==> src/rtl/unary_sched_pkg.sv <==
// Shared definitions for the unary adder scheduler.
//   state_t          : scheduler FSM states
//   DEF_INPUT_WIDTH  : default unary stream length, shared with the adder
//   count_width()    : bits needed to hold 0..w inclusive
package unary_sched_pkg;

  localparam int unsigned DEF_INPUT_WIDTH = 32;

  typedef enum logic [2:0] {
    IDLE,
    CLEAR,
    STREAM,
    COLLECT,
    RESPOND
  } state_t;

  function automatic int unsigned count_width(input int unsigned w);
    return $clog2(w + 1);
  endfunction

endpackage

==> src/rtl/rr_arbiter.sv <==
// Round-robin arbiter with a rotating priority pointer.
//   clk, reset    : clock, async active-low reset (pointer -> 0)
//   i_req         : request vector
//   i_advance     : accept strobe; moves priority past the current grant
//   o_grant       : one-hot grant (combinational)
//   o_grant_idx   : index of the granted requester
//   o_grant_valid : some requester is granted
module rr_arbiter #(
  parameter int unsigned NUM_REQ  = 4,
  parameter int unsigned ID_WIDTH = $clog2(NUM_REQ)
) (
  input  logic                clk,
  input  logic                reset,
  input  logic [NUM_REQ-1:0]  i_req,
  input  logic                i_advance,
  output logic [NUM_REQ-1:0]  o_grant,
  output logic [ID_WIDTH-1:0] o_grant_idx,
  output logic                o_grant_valid
);

  // r_ptr holds the first index to search, i.e. last_grant + 1 with wrap.
  logic [ID_WIDTH-1:0] r_ptr;

  always_comb begin
    logic [ID_WIDTH-1:0] v_idx;
    v_idx         = '0;
    o_grant       = '0;
    o_grant_idx   = '0;
    o_grant_valid = 1'b0;
    for (int unsigned off = 0; off < NUM_REQ; off++) begin
      v_idx = ID_WIDTH'((32'(r_ptr) + off) % NUM_REQ);
      if (!o_grant_valid && i_req[v_idx]) begin
        o_grant_valid  = 1'b1;
        o_grant[v_idx] = 1'b1;
        o_grant_idx    = v_idx;
      end
    end
  end

  always_ff @(posedge clk or negedge reset) begin
    if (!reset) begin
      r_ptr <= '0;
    end else if (i_advance && o_grant_valid) begin
      r_ptr <= (o_grant_idx == ID_WIDTH'(NUM_REQ - 1)) ? '0 : o_grant_idx + ID_WIDTH'(1);
    end
  end

endmodule

==> src/rtl/unary_add_scheduler.sv <==
// Time-shares one external unary bitstream adder among NUM_REQ requesters.
//   clk, reset           : clock, async active-low reset
//   req_valid/ready/a/b  : per-requester binary operand pairs, one-hot accept pulse
//   rsp_*                : result (id, '1' count, valid-bit count, short flag)
//   add_rst_n            : adder reset, low for one CLEAR cycle per job and during reset
//   add_ready/add_a/add_b: thermometer-coded unary streams to the adder
//   add_valid/add_y      : adder output sample
module unary_add_scheduler
  import unary_sched_pkg::*;
#(
  parameter int unsigned NUM_REQ     = 4,
  parameter int unsigned INPUT_WIDTH = DEF_INPUT_WIDTH,
  parameter int unsigned COUNT_WIDTH = count_width(INPUT_WIDTH),
  parameter int unsigned ID_WIDTH    = $clog2(NUM_REQ)
) (
  input  logic                           clk,
  input  logic                           reset,
  input  logic [NUM_REQ-1:0]             req_valid,
  output logic [NUM_REQ-1:0]             req_ready,
  input  logic [NUM_REQ*COUNT_WIDTH-1:0] req_a,
  input  logic [NUM_REQ*COUNT_WIDTH-1:0] req_b,
  output logic                           rsp_valid,
  input  logic                           rsp_ready,
  output logic [ID_WIDTH-1:0]            rsp_id,
  output logic [COUNT_WIDTH-1:0]         rsp_sum,
  output logic [COUNT_WIDTH-1:0]         rsp_len,
  output logic                           rsp_short,
  output logic                           add_rst_n,
  output logic [1:0]                     add_ready,
  output logic                           add_a,
  output logic                           add_b,
  input  logic                           add_valid,
  input  logic                           add_y
);

  localparam logic [COUNT_WIDTH-1:0] W_C    = COUNT_WIDTH'(INPUT_WIDTH);
  localparam logic [COUNT_WIDTH-1:0] K_LAST = COUNT_WIDTH'(INPUT_WIDTH - 1);
  localparam logic [COUNT_WIDTH-1:0] ONE    = COUNT_WIDTH'(1);

  state_t                  r_state, w_next;
  logic [COUNT_WIDTH-1:0]  r_op_a, r_op_b, r_k, r_sum, r_len;
  logic [ID_WIDTH-1:0]     r_id;
  logic                    r_sample_en;

  logic [NUM_REQ-1:0]      w_grant;
  logic [ID_WIDTH-1:0]     w_grant_idx;
  logic                    w_grant_valid, w_accept;
  logic [COUNT_WIDTH-1:0]  w_a_arr [NUM_REQ];
  logic [COUNT_WIDTH-1:0]  w_b_arr [NUM_REQ];
  logic [COUNT_WIDTH-1:0]  w_sel_a, w_sel_b;

  for (genvar g = 0; g < NUM_REQ; g++) begin : g_unpack
    assign w_a_arr[g] = req_a[g*COUNT_WIDTH +: COUNT_WIDTH];
    assign w_b_arr[g] = req_b[g*COUNT_WIDTH +: COUNT_WIDTH];
  end

  always_comb begin
    w_sel_a = (w_a_arr[w_grant_idx] > W_C) ? W_C : w_a_arr[w_grant_idx];
    w_sel_b = (w_b_arr[w_grant_idx] > W_C) ? W_C : w_b_arr[w_grant_idx];
  end

  rr_arbiter #(
    .NUM_REQ  (NUM_REQ),
    .ID_WIDTH (ID_WIDTH)
  ) u_arb (
    .clk           (clk),
    .reset         (reset),
    .i_req         (req_valid),
    .i_advance     (w_accept),
    .o_grant       (w_grant),
    .o_grant_idx   (w_grant_idx),
    .o_grant_valid (w_grant_valid)
  );

  always_ff @(posedge clk or negedge reset) begin
    if (!reset) r_state <= IDLE;
    else        r_state <= w_next;
  end

  always_comb begin
    w_next    = r_state;
    w_accept  = 1'b0;
    req_ready = '0;
    add_ready = 2'b00;
    add_a     = 1'b0;
    add_b     = 1'b0;
    rsp_valid = 1'b0;
    rsp_id    = '0;
    rsp_sum   = '0;
    rsp_len   = '0;
    rsp_short = 1'b0;
    unique case (r_state)
      IDLE: begin
        // Reset keeps the FSM in IDLE, so the accept pulse must be gated by it.
        if (w_grant_valid && reset) begin
          w_accept  = 1'b1;
          req_ready = w_grant;
          w_next    = CLEAR;
        end
      end
      CLEAR: w_next = STREAM;
      STREAM: begin
        add_ready = 2'b11;
        add_a     = (r_k < r_op_a);
        add_b     = (r_k < r_op_b);
        if (r_k == K_LAST) w_next = COLLECT;
      end
      COLLECT: w_next = RESPOND;
      RESPOND: begin
        rsp_valid = 1'b1;
        rsp_id    = r_id;
        rsp_sum   = r_sum;
        rsp_len   = r_len;
        rsp_short = (r_len < W_C);
        if (rsp_ready) w_next = IDLE;
      end
      default: w_next = IDLE;
    endcase
  end

  assign add_rst_n = reset && (r_state != CLEAR);

  // The adder output is registered, so a sample is valid one cycle after ready.
  always_ff @(posedge clk or negedge reset) begin
    if (!reset) begin
      r_op_a      <= '0;
      r_op_b      <= '0;
      r_id        <= '0;
      r_k         <= '0;
      r_sum       <= '0;
      r_len       <= '0;
      r_sample_en <= 1'b0;
    end else begin
      r_sample_en <= (r_state == STREAM);
      if (w_accept) begin
        r_op_a <= w_sel_a;
        r_op_b <= w_sel_b;
        r_id   <= w_grant_idx;
      end
      if (r_state == CLEAR) begin
        r_k   <= '0;
        r_sum <= '0;
        r_len <= '0;
      end else begin
        if (r_state == STREAM) r_k <= r_k + ONE;
        if (r_sample_en && add_valid) begin
          if (r_len != W_C)          r_len <= r_len + ONE;
          if (add_y && r_sum != W_C) r_sum <= r_sum + ONE;
        end
      end
    end
  end

endmodule

==> config.mk <==
export PLATFORM = ihp-sg13g2
export DESIGN_NAME = unary_add_scheduler
export DESIGN_NICKNAME = d
export VERILOG_FILES = /design/src/rtl/unary_sched_pkg.sv /design/src/rtl/rr_arbiter.sv /design/src/rtl/unary_add_scheduler.sv
export SDC_FILE = /design/constraint.sdc
export NUM_CORES = 1
export LEC_CHECK = 0
export BUFFER_PORTS_ARGS = -buffer_cell sg13g2_buf_1
export CORE_UTILIZATION = 39
export CTS_CLUSTER_DIAMETER = 120
export CTS_CLUSTER_SIZE = 5
export DETAILED_ROUTE_END_ITERATION = 8
export PLACE_DENSITY = 0.64
export RECOVER_POWER = 100
export SYNTH_ARGS = -nofsm -noshare
export SYNTH_HDL_FRONTEND = slang
export SYNTH_SLANG_ARGS = --single-unit
==> constraint.sdc <==
create_clock -name clk -period 3 [get_ports clk]
set_input_delay 0.45 -clock clk [delete_from_list [all_inputs] [get_ports clk]]
set_output_delay 0.45 -clock clk [all_outputs]
set_load 0.01 [all_outputs]
After elaboration in Yosys (flattened, before gate mapping)
Index checks and enable logic that the tools add are counted.
{"block": "word_totals", "inputBits": 57, "reg_bits": 38, "out_inout_bits": 25, "elab_cells": 130}
{"block": "classes", "bitwise_logic": 4, "n_lt_le_gt_ge": 14, "eq_ne": 12, "n_mux": 61, "add_sub_neg": 7, "reduce_logical": 23}
{"cell": "6-bit two-way mux", "count": 16}
{"cell": "6-bit binary-select mux with 2-bit select", "count": 2}
{"cell": "4-bit two-way mux", "count": 6}
{"cell": "6-bit by 1-bit adder with 6-bit output (second input constant)", "count": 3}
{"cell": "1-bit two-way mux", "count": 18}
{"cell": "3-bit one-hot mux with 5 select lines", "count": 1}
{"cell": "2-bit two-way mux", "count": 7}
{"cell": "6-bit greater-than comparator (second input constant)", "count": 2}
{"cell": "1-bit logical AND", "count": 12}
{"cell": "2-bit by 3-bit less-than comparator with 1-bit output (second input constant)", "count": 4}
{"cell": "6-bit less-than comparator", "count": 2}
{"cell": "6-bit != test (second input constant)", "count": 2}
{"cell": "4-bit bitwise OR", "count": 3}
{"cell": "3-bit two-way mux", "count": 3}
{"cell": "1-bit binary-select mux with 2-bit select", "count": 4}
{"cell": "1-bit demux with 2-bit select", "count": 4}
{"cell": "2-bit by 1-bit >= comparator with 1-bit output (second input constant)", "count": 4}
{"cell": "2-bit nonzero test", "count": 4}
{"cell": "3-bit by 2-bit equality test with 1-bit output (second input constant)", "count": 2}
{"cell": "6-bit by 5-bit equality test with 1-bit output (second input constant)", "count": 1}
{"cell": "6-bit less-than comparator (second input constant)", "count": 1}
{"cell": "2-bit != test (second input constant)", "count": 3}
{"cell": "2-bit by 1-bit adder with 2-bit output (second input constant)", "count": 2}
{"cell": "2-bit adder (second input constant)", "count": 2}
{"cell": "other kinds (10)", "count": 13}

Longest topological paths before layout
Gate-level depths: netlist of run 1.
{"block": "depth", "depth_word": 18, "mapped_depth": 8, "ltp_nobuf": 5}

Cells and area by module
From an unflattened synthesis of run 1, not the netlist that was laid out.
{"block": "unflattened", "hier_cells": 252, "hier_area_um2": 4464.9}
{"module": "unary_add_scheduler", "n_inst": 1, "area_per_inst_um2": 4009.6, "cells_per_inst": 212, "seq_area_each_um2": 1763.6}
{"module": "rr_arbiter", "n_inst": 1, "area_per_inst_um2": 455.3, "cells_per_inst": 40, "seq_area_each_um2": 98.0}

Worst setup path after synthesis of run 1
OpenSTA, ideal clock, no wires.
{"block": "synth_timing", "path_type": "in2out", "from": "in reset", "to": "out req_ready[0]", "required_ns": 2.550, "arrival_time_ns": 1.083, "n_path_buf": 2, "slack_ns": 1.467, "cell_stages": 5, "cell_sequence": "nor2b_1 nand3_1 buf_2 buf_1 nor3_1"}
{"block": "synth_via", "elab_chain_len": 3}
{"element": "from (decl)", "line_no": "unary_add_scheduler.sv:17", "rtl": "input logic reset,"}
{"element": "1-bit logical AND", "line_no": "unary_add_scheduler.sv:95", "rtl": "if (w_grant_valid && reset) begin"}
{"element": "4-bit two-way mux", "line_no": "unary_add_scheduler.sv:95"}
{"element": "4-bit two-way mux", "line_no": "unary_add_scheduler.sv:92", "rtl": "unique case (r_state)"}
{"element": "to (decl)", "line_no": "unary_add_scheduler.sv:19", "rtl": "output logic [NUM_REQ-1:0] req_ready,"}
Every way passes these cells.

Final worst setup path of run 1
{"block": "layout_timing", "from": "in reset", "to": "reg r_op_a[3]"}
{"block": "layout_via", "elab_chain_len": 3}
{"element": "1-bit logical AND", "line_no": "unary_add_scheduler.sv:95"}
{"element": "1-bit two-way mux", "line_no": "unary_add_scheduler.sv:95"}
{"element": "1-bit two-way mux", "line_no": "unary_add_scheduler.sv:92"}
{"element": "to (signal assigned)", "line_no": "unary_add_scheduler.sv:136", "rtl": "r_op_a <= w_sel_a;"}
{"element": "to (decl)", "line_no": "unary_add_scheduler.sv:41", "rtl": "logic [COUNT_WIDTH-1:0] r_op_a, r_op_b, r_k, r_sum, r_len;"}
Every way passes these cells.
A chain may end at the register's enable or synchronous reset.

==> results of run 1 <==
[logic make-up (layout without fill, tap and decap cells)]
| logic type | after synthesis | after routing | share of synthesized area [%] |
|---|---|---|---|
| buffers and inverters | 41 | 139 | 6.88 |
| and+or+nand+nor | 179 | 179 | 33.7 |
| AOI/OAI and AO/OA | 70 | 70 | 15.4 |
| muxes | 7 | 7 | 3.31 |
| DFF | 38 | 38 | 36.9 |
| xor gates and xnor gates | 13 | 13 | 3.74 |
[placed cells by master, fill, tap and decap left out, drive strengths merged, types with 9 or more instances in the layout]
cell	synthesis	final
nor4	21	21
buf	26	122
inv	15	17
dfrbpq	38	38
a221oi	20	20
a21oi	17	17
nor2b	15	15
nand2b	29	29
nor2	26	26
o21ai	26	26
nand3	19	19
nand2	9	9
nand4	16	16
and2	20	20
[registers in the layout, indices dropped and copies added, names as in the netlist]
register / cells
r_state: 3
r_op_a: 6
r_op_b: 6
r_k: 6
u_arb.r_ptr: 2
r_id: 2
r_sum: 6
r_len: 6
r_sample_en: 1
[layer usage]
metal   vias up  GRT usage [%]
Metal5        -              0
Metal4        0         0.0625
Metal3       62           11.6
Metal2     1172           16.7
Metal1     1486              -
[synth_stat cells, drive strengths merged]
cell type | number | area share [%]
a21oi | 17 | 3.2
nor2b | 15 | 2.7
a21o | 6 | 1.6
nor3 | 7 | 1.4
nand3b | 7 | 1.8
nand2b | 29 | 5.2
nor2 | 26 | 3.9
mux2 | 5 | 1.8
inv | 15 | 1.6
and4 | 2 | 0.58
mux4 | 2 | 1.5
nor4 | 21 | 4.5
dfrbpq | 38 | 37
nand4 | 16 | 3.5
a221oi | 20 | 5.8
nand2 | 9 | 1.3
buf | 26 | 5.3
and2 | 20 | 3.6
o21ai | 26 | 4.7
xnor2 | 7 | 2.0
xor2 | 6 | 1.7
a22oi | 1 | 0.22
or2 | 4 | 0.79
and3 | 3 | 0.76
or4 | 1 | 0.29
nand3 | 19 | 3.4
[report_power, final]
| group | switching, mW | internal (mW) |
|---|---|---|
| Combinational | 0.420 | 0.320 |
| Sequential | 0.0951 | 0.928 |
| Clock | 0.111 | 0.112 |
| Total | 0.626 | 1.36 |
[cell type report]
cell class                      count  share of cell area [%]
Multi-Input combinational cell    269                    49.3
Timing Repair Buffer              113                    14.3
Clock buffer                        9                    2.28
Clock inverter                      2                   0.190
Inverter                           15                    1.43
Sequential cell                    38                    32.5
[metrics by stage]
stage                     power [mW]  area, µm²  util (%)
after floorplan                 1.60       5040         -
after global placement          1.76       5600      45.1
after detailed placement        1.78       5600      45.1
after CTS                       2.00       5740      46.2
after global routing            2.13       5730      46.1
final                           1.99       5730      46.1
[final timing paths]
check | cells after the start | start | end | slack (ns)
min reg2reg | 1 | r_id[0]$_DFFE_PN0P_ | r_id[0]$_DFFE_PN0P_ | 0.32
min | 1 | r_id[0]$_DFFE_PN0P_ | r_id[0]$_DFFE_PN0P_ | 0.32
min in group asynchronous | 1 | reset | r_len[0]$_DFFE_PN0P_ | 0.51
max reg2reg | 9 | r_state[1]$_DFFE_PN0P_ | r_op_a[3]$_DFFE_PN0P_ | 1.19
max | 10 | reset | r_op_a[3]$_DFFE_PN0P_ | 1.01
max in group asynchronous | 5 | reset | r_op_a[0]$_DFFE_PN0P_ | 1.63
==> run_results.csv, run 1 <==
group,metric,value,unit
die,die_w,149,µm
grt,grt_pass1_vias,2848,
die,taps,0,
timing,holdWs,0.322,ns
detailed_routing,drc,0,
setup_path,slowest_delay,0.30,ns
detailed_routing,wl_per_cell,24.8,µm
setup_path,worstPathMaxFanout,7,
setup_path,crit_arrival,2.09,ns
grt,grt_antenna_before_repair,0,
cts,insertion_delay,0.22,ns
detailed_routing,wl_metal3,5.31,mm
timing,rsz0062_at_grt,"no",
cts,cts_htree_levels,3,
timing,maxSlewHeadroom,84.7,%
yosys,ys_ff_latch,38,
yosys,synth_cell_types,34,
yosys,syn_area,5040,µm²
timing,fin_skew,0.00417,ns
setup_path,crit_chain,"buf_1 > nor2b_1 > nand3_1 > buf_1 > buf_1 > buf_1 > buf_1 > nor4_1 > a221oi_1 > nand2b_1",
cts,cts_setup_buffers,0,
detailed_routing,firstDrtPassIters,4,
finish,nets,503,
finish,fillers,796,
worst_hold_path,hp-class,"reg -> reg",
cts,clock_sinks,38,
setup_path,critical-path-top-delay-family,"simple AND/OR/NAND/NOR gates",
timing,finalHoldViolCount,0,
die,start_util,40.6,%
cts,clockRootBuffer,"buf_4",
cts,clock_path_buffers,2,
finish,multi_input_area,2820,µm²
placement,placed_cells,435,
placement,finalWeightedCongestion,0.575,
yosys,synthesis.nets,405,
cts,tritoncts,"done",
placement,numPortBuffers,81,
cts,post_cts_resized,0,
detailed_routing,drtIter0Drc,183,
yosys,seq_area_frac_synth,36.9,%
timing,setup_viol,0,
grt,grt_max_degree,9,
power_and_ir_drop,vdd_drop_max,0.00341,V
setup_path,worstSetupPathType,"in -> reg",
grt,globalRoute.totalOverflow,0,
detailed_routing,postRouteAntennaNets,0,
setup_path,cp_common_cell,"buf_1",
detailed_routing,wl_metal4,312,µm
cts,clkTransAtPathRegs,0.04,ns
timing,tns,0,ns
detailed_routing,via_per_inst,6.10,
cts,numCtsBuffers,9,
power_and_ir_drop,leakagePower,433,nW
placement,place_ws,0.808,ns
yosys,netlist_instances,348,
finish,layout-drive-gt1-share,3.59,%
setup_path,cp_data_required_time,3.10,ns
placement,dp_hpwl,9.29,mm
detailed_routing,wl,11.1,mm
cts,hold_buffers,0,
finish,insertedDiodeCount,0,
timing,drv_fanout,0,
yosys,syn_area_per_cell,14.5,µm²
timing,period_needed,1.99,ns
timing,fin_crit_sh,66.5,%
timing,drv_slew,0,
timing,setup_slack,1.01,ns
die,rows,29,
setup_path,critPathCaptureType,"register",
die,core_area,12400,µm²
grt,grt_pass1_wl,17.8,mm
power_and_ir_drop,pwr_density_cell,347,nW/µm²
die,io_pins,82,
run_status,status,"complete, no violations",
finish,area_delta_synth_final,13.6,%
yosys,yosysWarnings,1,
die,dieArea,22100,µm²
job,drv_cap,0,
timing,fmax,0.501,GHz
detailed_routing,dr.max_layer_used,"Metal4",
setup_path,cp_slowest_cell,"nor2b_1",
timing,worst-slew-pin-transition,0.385,ns
die,die_h,149,µm
finish,seqCellArea,1860,µm²
setup_path,startpoint_type,"input port",
grt,grt_usage,6.96,%
setup_path,critPathBufInv,5,
finish,final_cells,446,
detailed_routing,wl_metal2,5.44,mm
detailed_routing,vias,2720,
No activity file was read; power rests on OpenSTA's default activity.
==> run 2: changes to the inputs <==
ABC_AREA = 1   (was not set)
PLACE_DENSITY = 0.65   (was 0.64)
clock period = 2 ns   (was 3 ns; I/O delays follow)
==> run 2 against run 1 <==
  * Clock skew rose by 0.0071 ns
  * Power grew 84%
  * Hold slack lost 0.084 ns
  * Sequential power is 42% higher
  * Combinational power increased to 2.5 times the previous value
  * Highest routed layer unchanged
  * Register-to-register slack worse by 0.95 ns
==> run_results.csv, run 2 <==
group,metric,value,unit
yosys,syn_area_per_cell,11.7,µm²
timing,period_needed,1.80,ns
timing,setup_slack,0.204,ns
power_and_ir_drop,pwr-share-comb,50.9,%
detailed_routing,postRouteAntennaNets,0,
setup_path,worstPathMaxFanout,7,
detailed_routing,wl_metal2,4.79,mm
grt,grt_pass1_vias,3042,
placement,placed_cells,511,
power_and_ir_drop,switching_share,39.6,%
power_and_ir_drop,clkPwrFrac,9.4,%
setup_path,cp_data_required_time,1.70,ns
timing,rsz0062_at_grt,"no",
power_and_ir_drop,leakagePower,419,nW
detailed_routing,wl,10.2,mm
finish,final_cell_mix,"buf_1, nand2_1, inv_1, nor2_1, nand3_1",
die,start_util,40.0,%
yosys,ys.flop_type,"dfrbpq_1",
setup_path,critPathCaptureType,"output pin",
yosys,yosysTopAreaCell,"dfrbpq_1",
yosys,synth_comb_area_leader,"simple AND/OR/NAND/NOR gates",
cts,numCtsBuffers,9,
detailed_routing,wl_metal4,209,µm
die,taps,0,
placement,numPortBuffers,81,
setup_path,cp_slowest_cell,"dfrbpq_2",
power_and_ir_drop,pwr_density_cell,639,nW/µm²
detailed_routing,via_per_inst,5.43,
finish,insertedDiodeCount,0,
yosys,yosys.area_share.simple,39.1,%
detailed_routing,vias,2843,
finish,final_common_cell,"buf_1",
timing,fin_crit_sh,89.8,%
power_and_ir_drop,p_total,3.65,mW
die,die_h,147,µm
grt,grt_max_degree,9,
power_and_ir_drop,seqPwrFrac,39.7,%
yosys,synthMuxAreaShare,0,%
yosys,yosysTopAreaCellShare,38.2,%
die,io_pins,82,
cts,clkTransAtPathRegs,0.05,ns
cts,clockRootBuffer,"buf_4",
detailed_routing,wl_per_cell,19.4,µm
timing,tns,0,ns
finish,finish.utilization,46.8,%
cts,clock_sinks,38,
detailed_routing,wl_metal3,5.18,mm
grt,globalRoute.totalOverflow,0,
cts,tritoncts,"done",
timing,finalHoldViolCount,0,
die,dieArea,21600,µm²
yosys,yosysWarnings,1,
timing,fin_skew,0.0113,ns
cts,cts_htree_levels,3,
yosys,synth_cell_types,24,
die,die_w,147,µm
setup_path,startpoint_type,"register",
run_status,status,"complete, no violations",
yosys,synth-xor-area-share,0.595,%
yosys,syn_area,4880,µm²
worst_hold_path,hp-class,"in -> reg",
placement,dp_hpwl,8.51,mm
detailed_routing,drc,0,
setup_path,slowest_delay,0.25,ns
cts,insertion_delay,0.23,ns
job,drv_cap,0,
yosys,netlist_instances,417,
power_and_ir_drop,vdd_drop_max,0.00615,V
cts,hold_buffers,0,
grt,grt_antenna_before_repair,0,
power_and_ir_drop,p_sw,1.45,mW
detailed_routing,firstDrtPassIters,4,
yosys,yosysMostFrequentCell,"nand2_1",
setup_path,crit_arrival,1.50,ns
grt,grt_usage,6.69,%
yosys,synth_common_cells,"nand2_1, inv_1, nor2_1",
timing,drv_slew,0,
finish,layout-drive-gt1-share,4.96,%
power_and_ir_drop,intPower,2.21,mW
die,rows,29,
placement,finalWeightedCongestion,0.551,
yosys,ys_ff_latch,38,
finish,final_cells,524,
timing,maxSlewHeadroom,85.0,%
yosys,synth_area_leaders,"dfrbpq_1, nand2_1, nand3_1",
yosys,synthesis.nets,474,
placement,place_ws,0.255,ns
cts,clock_path_buffers,2,
finish,area_delta_synth_final,17.1,%
timing,worst-slew-pin-transition,0.376,ns
yosys,seq_area_frac_synth,38.2,%
setup_path,worstSetupPathType,"reg -> out",
finish,nets,581,
grt,grt_pass1_wl,17.0,mm
detailed_routing,drtIter0Drc,147,
timing,fmax,0.557,GHz
timing,setup_viol,0,
setup_path,crit_chain,"buf_8 > nand2_1 > nand2_1 > inv_1 > nand2_1 > inv_1 > a21oi_1 > nand3_1 > buf_4 > nor2_2 > inv_1 > nor2_1 > buf_1",
die,core_area,12200,µm²
timing,drv_fanout,0,
yosys,synth_compound_area_share,10.8,%
run 2: power by group through the flow:
stage | Sequential (mW) | Clock [mW] | Combinational (mW)
after global placement | 1.46 | 0 | 1.80
after floorplan | 1.42 | 0 | 1.43
final | 1.45 | 0.343 | 1.86
after global routing | 1.47 | 0.385 | 2.15
after CTS | 1.45 | 0.350 | 1.84
after detailed placement | 1.46 | 0 | 1.83
run 2: final timing paths:
kind,start,slack [ns],endpoint,depth (start not counted)
min in group asynchronous,reset,0.48,r_id[0]$_DFFE_PN0P_,2
worst max register to register,u_arb.r_ptr[1]$_DFFE_PN0P_,0.24,r_op_b[3]$_DFFE_PN0P_,14
max in group asynchronous,reset,0.76,r_k[5]$_DFFE_PN0P_,5
worst min register to register,r_k[2]$_DFFE_PN0P_,0.29,r_k[2]$_DFFE_PN0P_,2
worst max-delay path,u_arb.r_ptr[0]$_DFFE_PN0P_,0.20,req_ready[3],13
worst min-delay path,rsp_ready,0.24,r_state[2]$_DFFE_PN0P_,2
run 2: critical path, delay by kind of cell, from the launching register on:
kind                   cells  cell delay (ns)
AO/OA/AOI/OAI              1             0.10
flip-flops                 1             0.25
AND/OR/NAND/NOR            6             0.47
buffers and inverters      6             0.45
run 2: logic make-up (layout without fill, tap and decap cells):
family	Yosys count	in the layout
XOR/XNOR	2	2
AND/OR/NAND/NOR	236	236
flip-flops	38	38
AO/OA/AOI/OAI	55	55
buffers and inverters	86	193
run 2: stage by stage:
stage,hold slack [ns],instance area [µm²]
2_1_floorplan,0.264,4880
3_3_place_gp,0.275,5530
3_5_place_dp,0.283,5530
4_1_cts,0.230,5670
5_1_grt,0.225,5710
6_report,0.238,5710
run 2: final cells by class:
class                           count  area [µm²]
Fill cell                         797        6500
Multi-Input combinational cell    293        2470
Sequential cell                    38        1860
Timing Repair Buffer              110         844
Inverter                           72         397
Clock buffer                        9         131
Clock inverter                      2        10.9
run 2: repair_timing:
| item | CTS | global route |
|---|---|---|
| setup endpoints to repair | 0 | 6 |
| resized for setup | 0 | 7 |
| setup buffers | 0 | 2 |
run 2: layer usage:
layer | part of all wire [%] | vias up | GRT usage (%)
Metal1 | - | 1563 | -
Metal2 | 47 | 1243 | 15.0
Metal3 | 51 | 37 | 12.1
Metal5 | 0 | - | 0
Metal4 | 2.1 | 0 | 0
==> run 3: changes to the inputs <==
CORE_ASPECT_RATIO = 0.7   (was not set)
==> run 3 against run 2 <==
  * Core utilization up 0.49 points
  * Sequential power about the same
  * Non-clock buffer count rose by 2
  * First-iteration DRC count up 23%
  * Largest cell class unchanged
  * Setup slack lost 0.087 ns
  * Cell count up 0.38%
  * Die area rose by 0.58%
  * Power up 1.4%
  * Via count rose by 0.53%
  * Sequential cell count stayed put
  * Register-to-register slack about the same
  * Critical endpoint unchanged
==> run_results.csv, run 3 (synthesis results as in run 2) <==
group,metric,value,unit
timing,worst-slew-pin-transition,0.212,ns
cts,numCtsBuffers,9,
finish,nets,583,
timing,period_needed,1.88,ns
setup_path,cp_data_required_time,1.70,ns
cts,tritoncts,"done",
finish,insertedDiodeCount,0,
power_and_ir_drop,vdd_drop_max,0.0219,V
cts,clock_sinks,38,
timing,fin_skew,0.00342,ns
finish,area_delta_synth_final,16.9,%
cts,clkTransAtPathRegs,0.04,ns
run_status,status,"complete, no violations",
detailed_routing,drc,0,
timing,setup_viol,0,
setup_path,r2r_cells,14,
setup_path,startpoint_type,"register",
timing,maxSlewHeadroom,91.5,%
finish,fin_area,5700,µm²
die,io_pins,82,
finish,final_cell_mix,"buf_1, nand2_1, inv_1, nor2_1, nand3_1",
timing,drv_slew,0,
finish,final_common_cell,"buf_1",
placement,place_area,5550,µm²
detailed_routing,postRouteAntennaNets,0,
power_and_ir_drop,leakagePower,412,nW
cts,clock_path_buffers,2,
finish,finish.utilization,47.3,%
detailed_routing,firstDrtPassIters,4,
grt,grt_usage,6.80,%
setup_path,crit_arrival,1.58,ns
placement,finalWeightedCongestion,0.562,
grt,globalRoute.totalOverflow,0,
cts,clockRootBuffer,"buf_4",
die,die_w,169,µm
finish,layout-drive-gt1-share,3.99,%
timing,finalHoldViolCount,0,
grt,grt_pass1_wl,17.1,mm
die,dieArea,21700,µm²
setup_path,worstPathMaxFanout,7,
detailed_routing,wl,10.6,mm
power_and_ir_drop,pwr_density_cell,649,nW/µm²
job,drv_cap,0,
die,core_area,12100,µm²
timing,fin_crit_sh,94.1,%
grt,grt_max_degree,9,
worst_hold_path,hold_path_depth,2,
detailed_routing,vias,2858,
timing,drv_fanout,0,
cts,cts_htree_levels,3,
worst_hold_path,hp-class,"in -> reg",
placement,dp_hpwl,8.80,mm
timing,fmax,0.531,GHz
setup_path,worstSetupPathType,"reg -> out",
die,rows,24,
die,die_h,129,µm
die,start_util,40.4,%
cts,insertion_delay,0.22,ns
setup_path,critPathCaptureType,"output pin",
finish,fillers,784,
detailed_routing,wl_per_cell,20.1,µm
placement,numPortBuffers,81,
die,taps,0,
grt,grt_antenna_before_repair,0,
detailed_routing,drtIter0Drc,181,
detailed_routing,via_per_inst,5.43,
grt,grt_pass1_vias,2949,
run 3: cell types whose count changed in the layout (fill, tap and decap cells not counted), sizes merged:
cell  before  now
buf      119  121
run 3: report_power, final:
part | switching [mW] | internal [mW] | total [mW]
Sequential | 0.0987 | 1.34 | 1.44
Clock | 0.168 | 0.168 | 0.336
Combinational | 1.24 | 0.688 | 1.92
Total | 1.50 | 2.20 | 3.70
run 3: metal layers:
| layer | global-route usage, % | wire length [µm] | vias up |
|---|---|---|---|
| Metal5 | 0 | 0 | - |
| Metal4 | 0 | 171 | 0 |
| Metal2 | 17.0 | 5710 | 1252 |
| Metal1 | - | - | 1564 |
| Metal3 | 11.0 | 4710 | 42 |
run 3: worst paths after layout:
kind                                             from                     end  slack (ns)
setup / recovery           u_arb.r_ptr[0]$_DFFE_PN0P_            req_ready[3]        0.12
hold / removal                              rsp_ready  r_state[2]$_DFFE_PN0P_        0.24
setup reg to reg           u_arb.r_ptr[0]$_DFFE_PN0P_   r_op_b[3]$_DFFE_PN0P_        0.23
hold reg to reg                  r_len[0]$_DFFE_PN0P_    r_len[0]$_DFFE_PN0P_        0.29
max in group asynchronous                       reset      r_k[2]$_DFFE_PN0P_        0.88
min in group asynchronous                       reset    r_len[5]$_DFFE_PN0P_        0.39
run 3: worst max-delay path, stage by stage (launching register included):
cell and delay (ns):
dfrbpq_1 0.25, buf_4 0.15, xnor2_1 0.14, nor2_1 0.10, nor2_2 0.10, nand2_2 0.09, nand3_1 0.07, nand2_2 0.12
nor2_1 0.11, inv_1 0.07, nor2_1 0.06, buf_1 0.10
run 3: timing repair:
action                     in CTS  in global routing
resized for setup               0                  2
setup endpoints to repair       0                  3
setup buffers                   0                  1
hold buffers                    0                  0
run 3: metrics by stage:
stage                     power, mW  setup TNS [ns]  hold slack, ns  std cells  setup WS [ns]
final                          3.70               0           0.238        526          0.117
after detailed placement       3.35               0           0.278        514          0.197
after global routing           4.05         -0.0221           0.242        526        -0.0221
after global placement         3.30               0           0.279        514          0.240
after CTS                      3.69               0           0.239        525         0.0556
after floorplan                2.85               0           0.264        417          0.507
run 3: final cells by class:
| class | count | area [µm²] | share of cell area, % |
|---|---|---|---|
| Multi-Input combinational cell | 293 | 2470 | 43.2 |
| Sequential cell | 38 | 1860 | 32.6 |
| Timing Repair Buffer | 112 | 836 | 14.7 |
| Inverter | 72 | 397 | 6.97 |
| Clock buffer | 9 | 131 | 2.29 |
| Clock inverter | 2 | 10.9 | 0.191 |
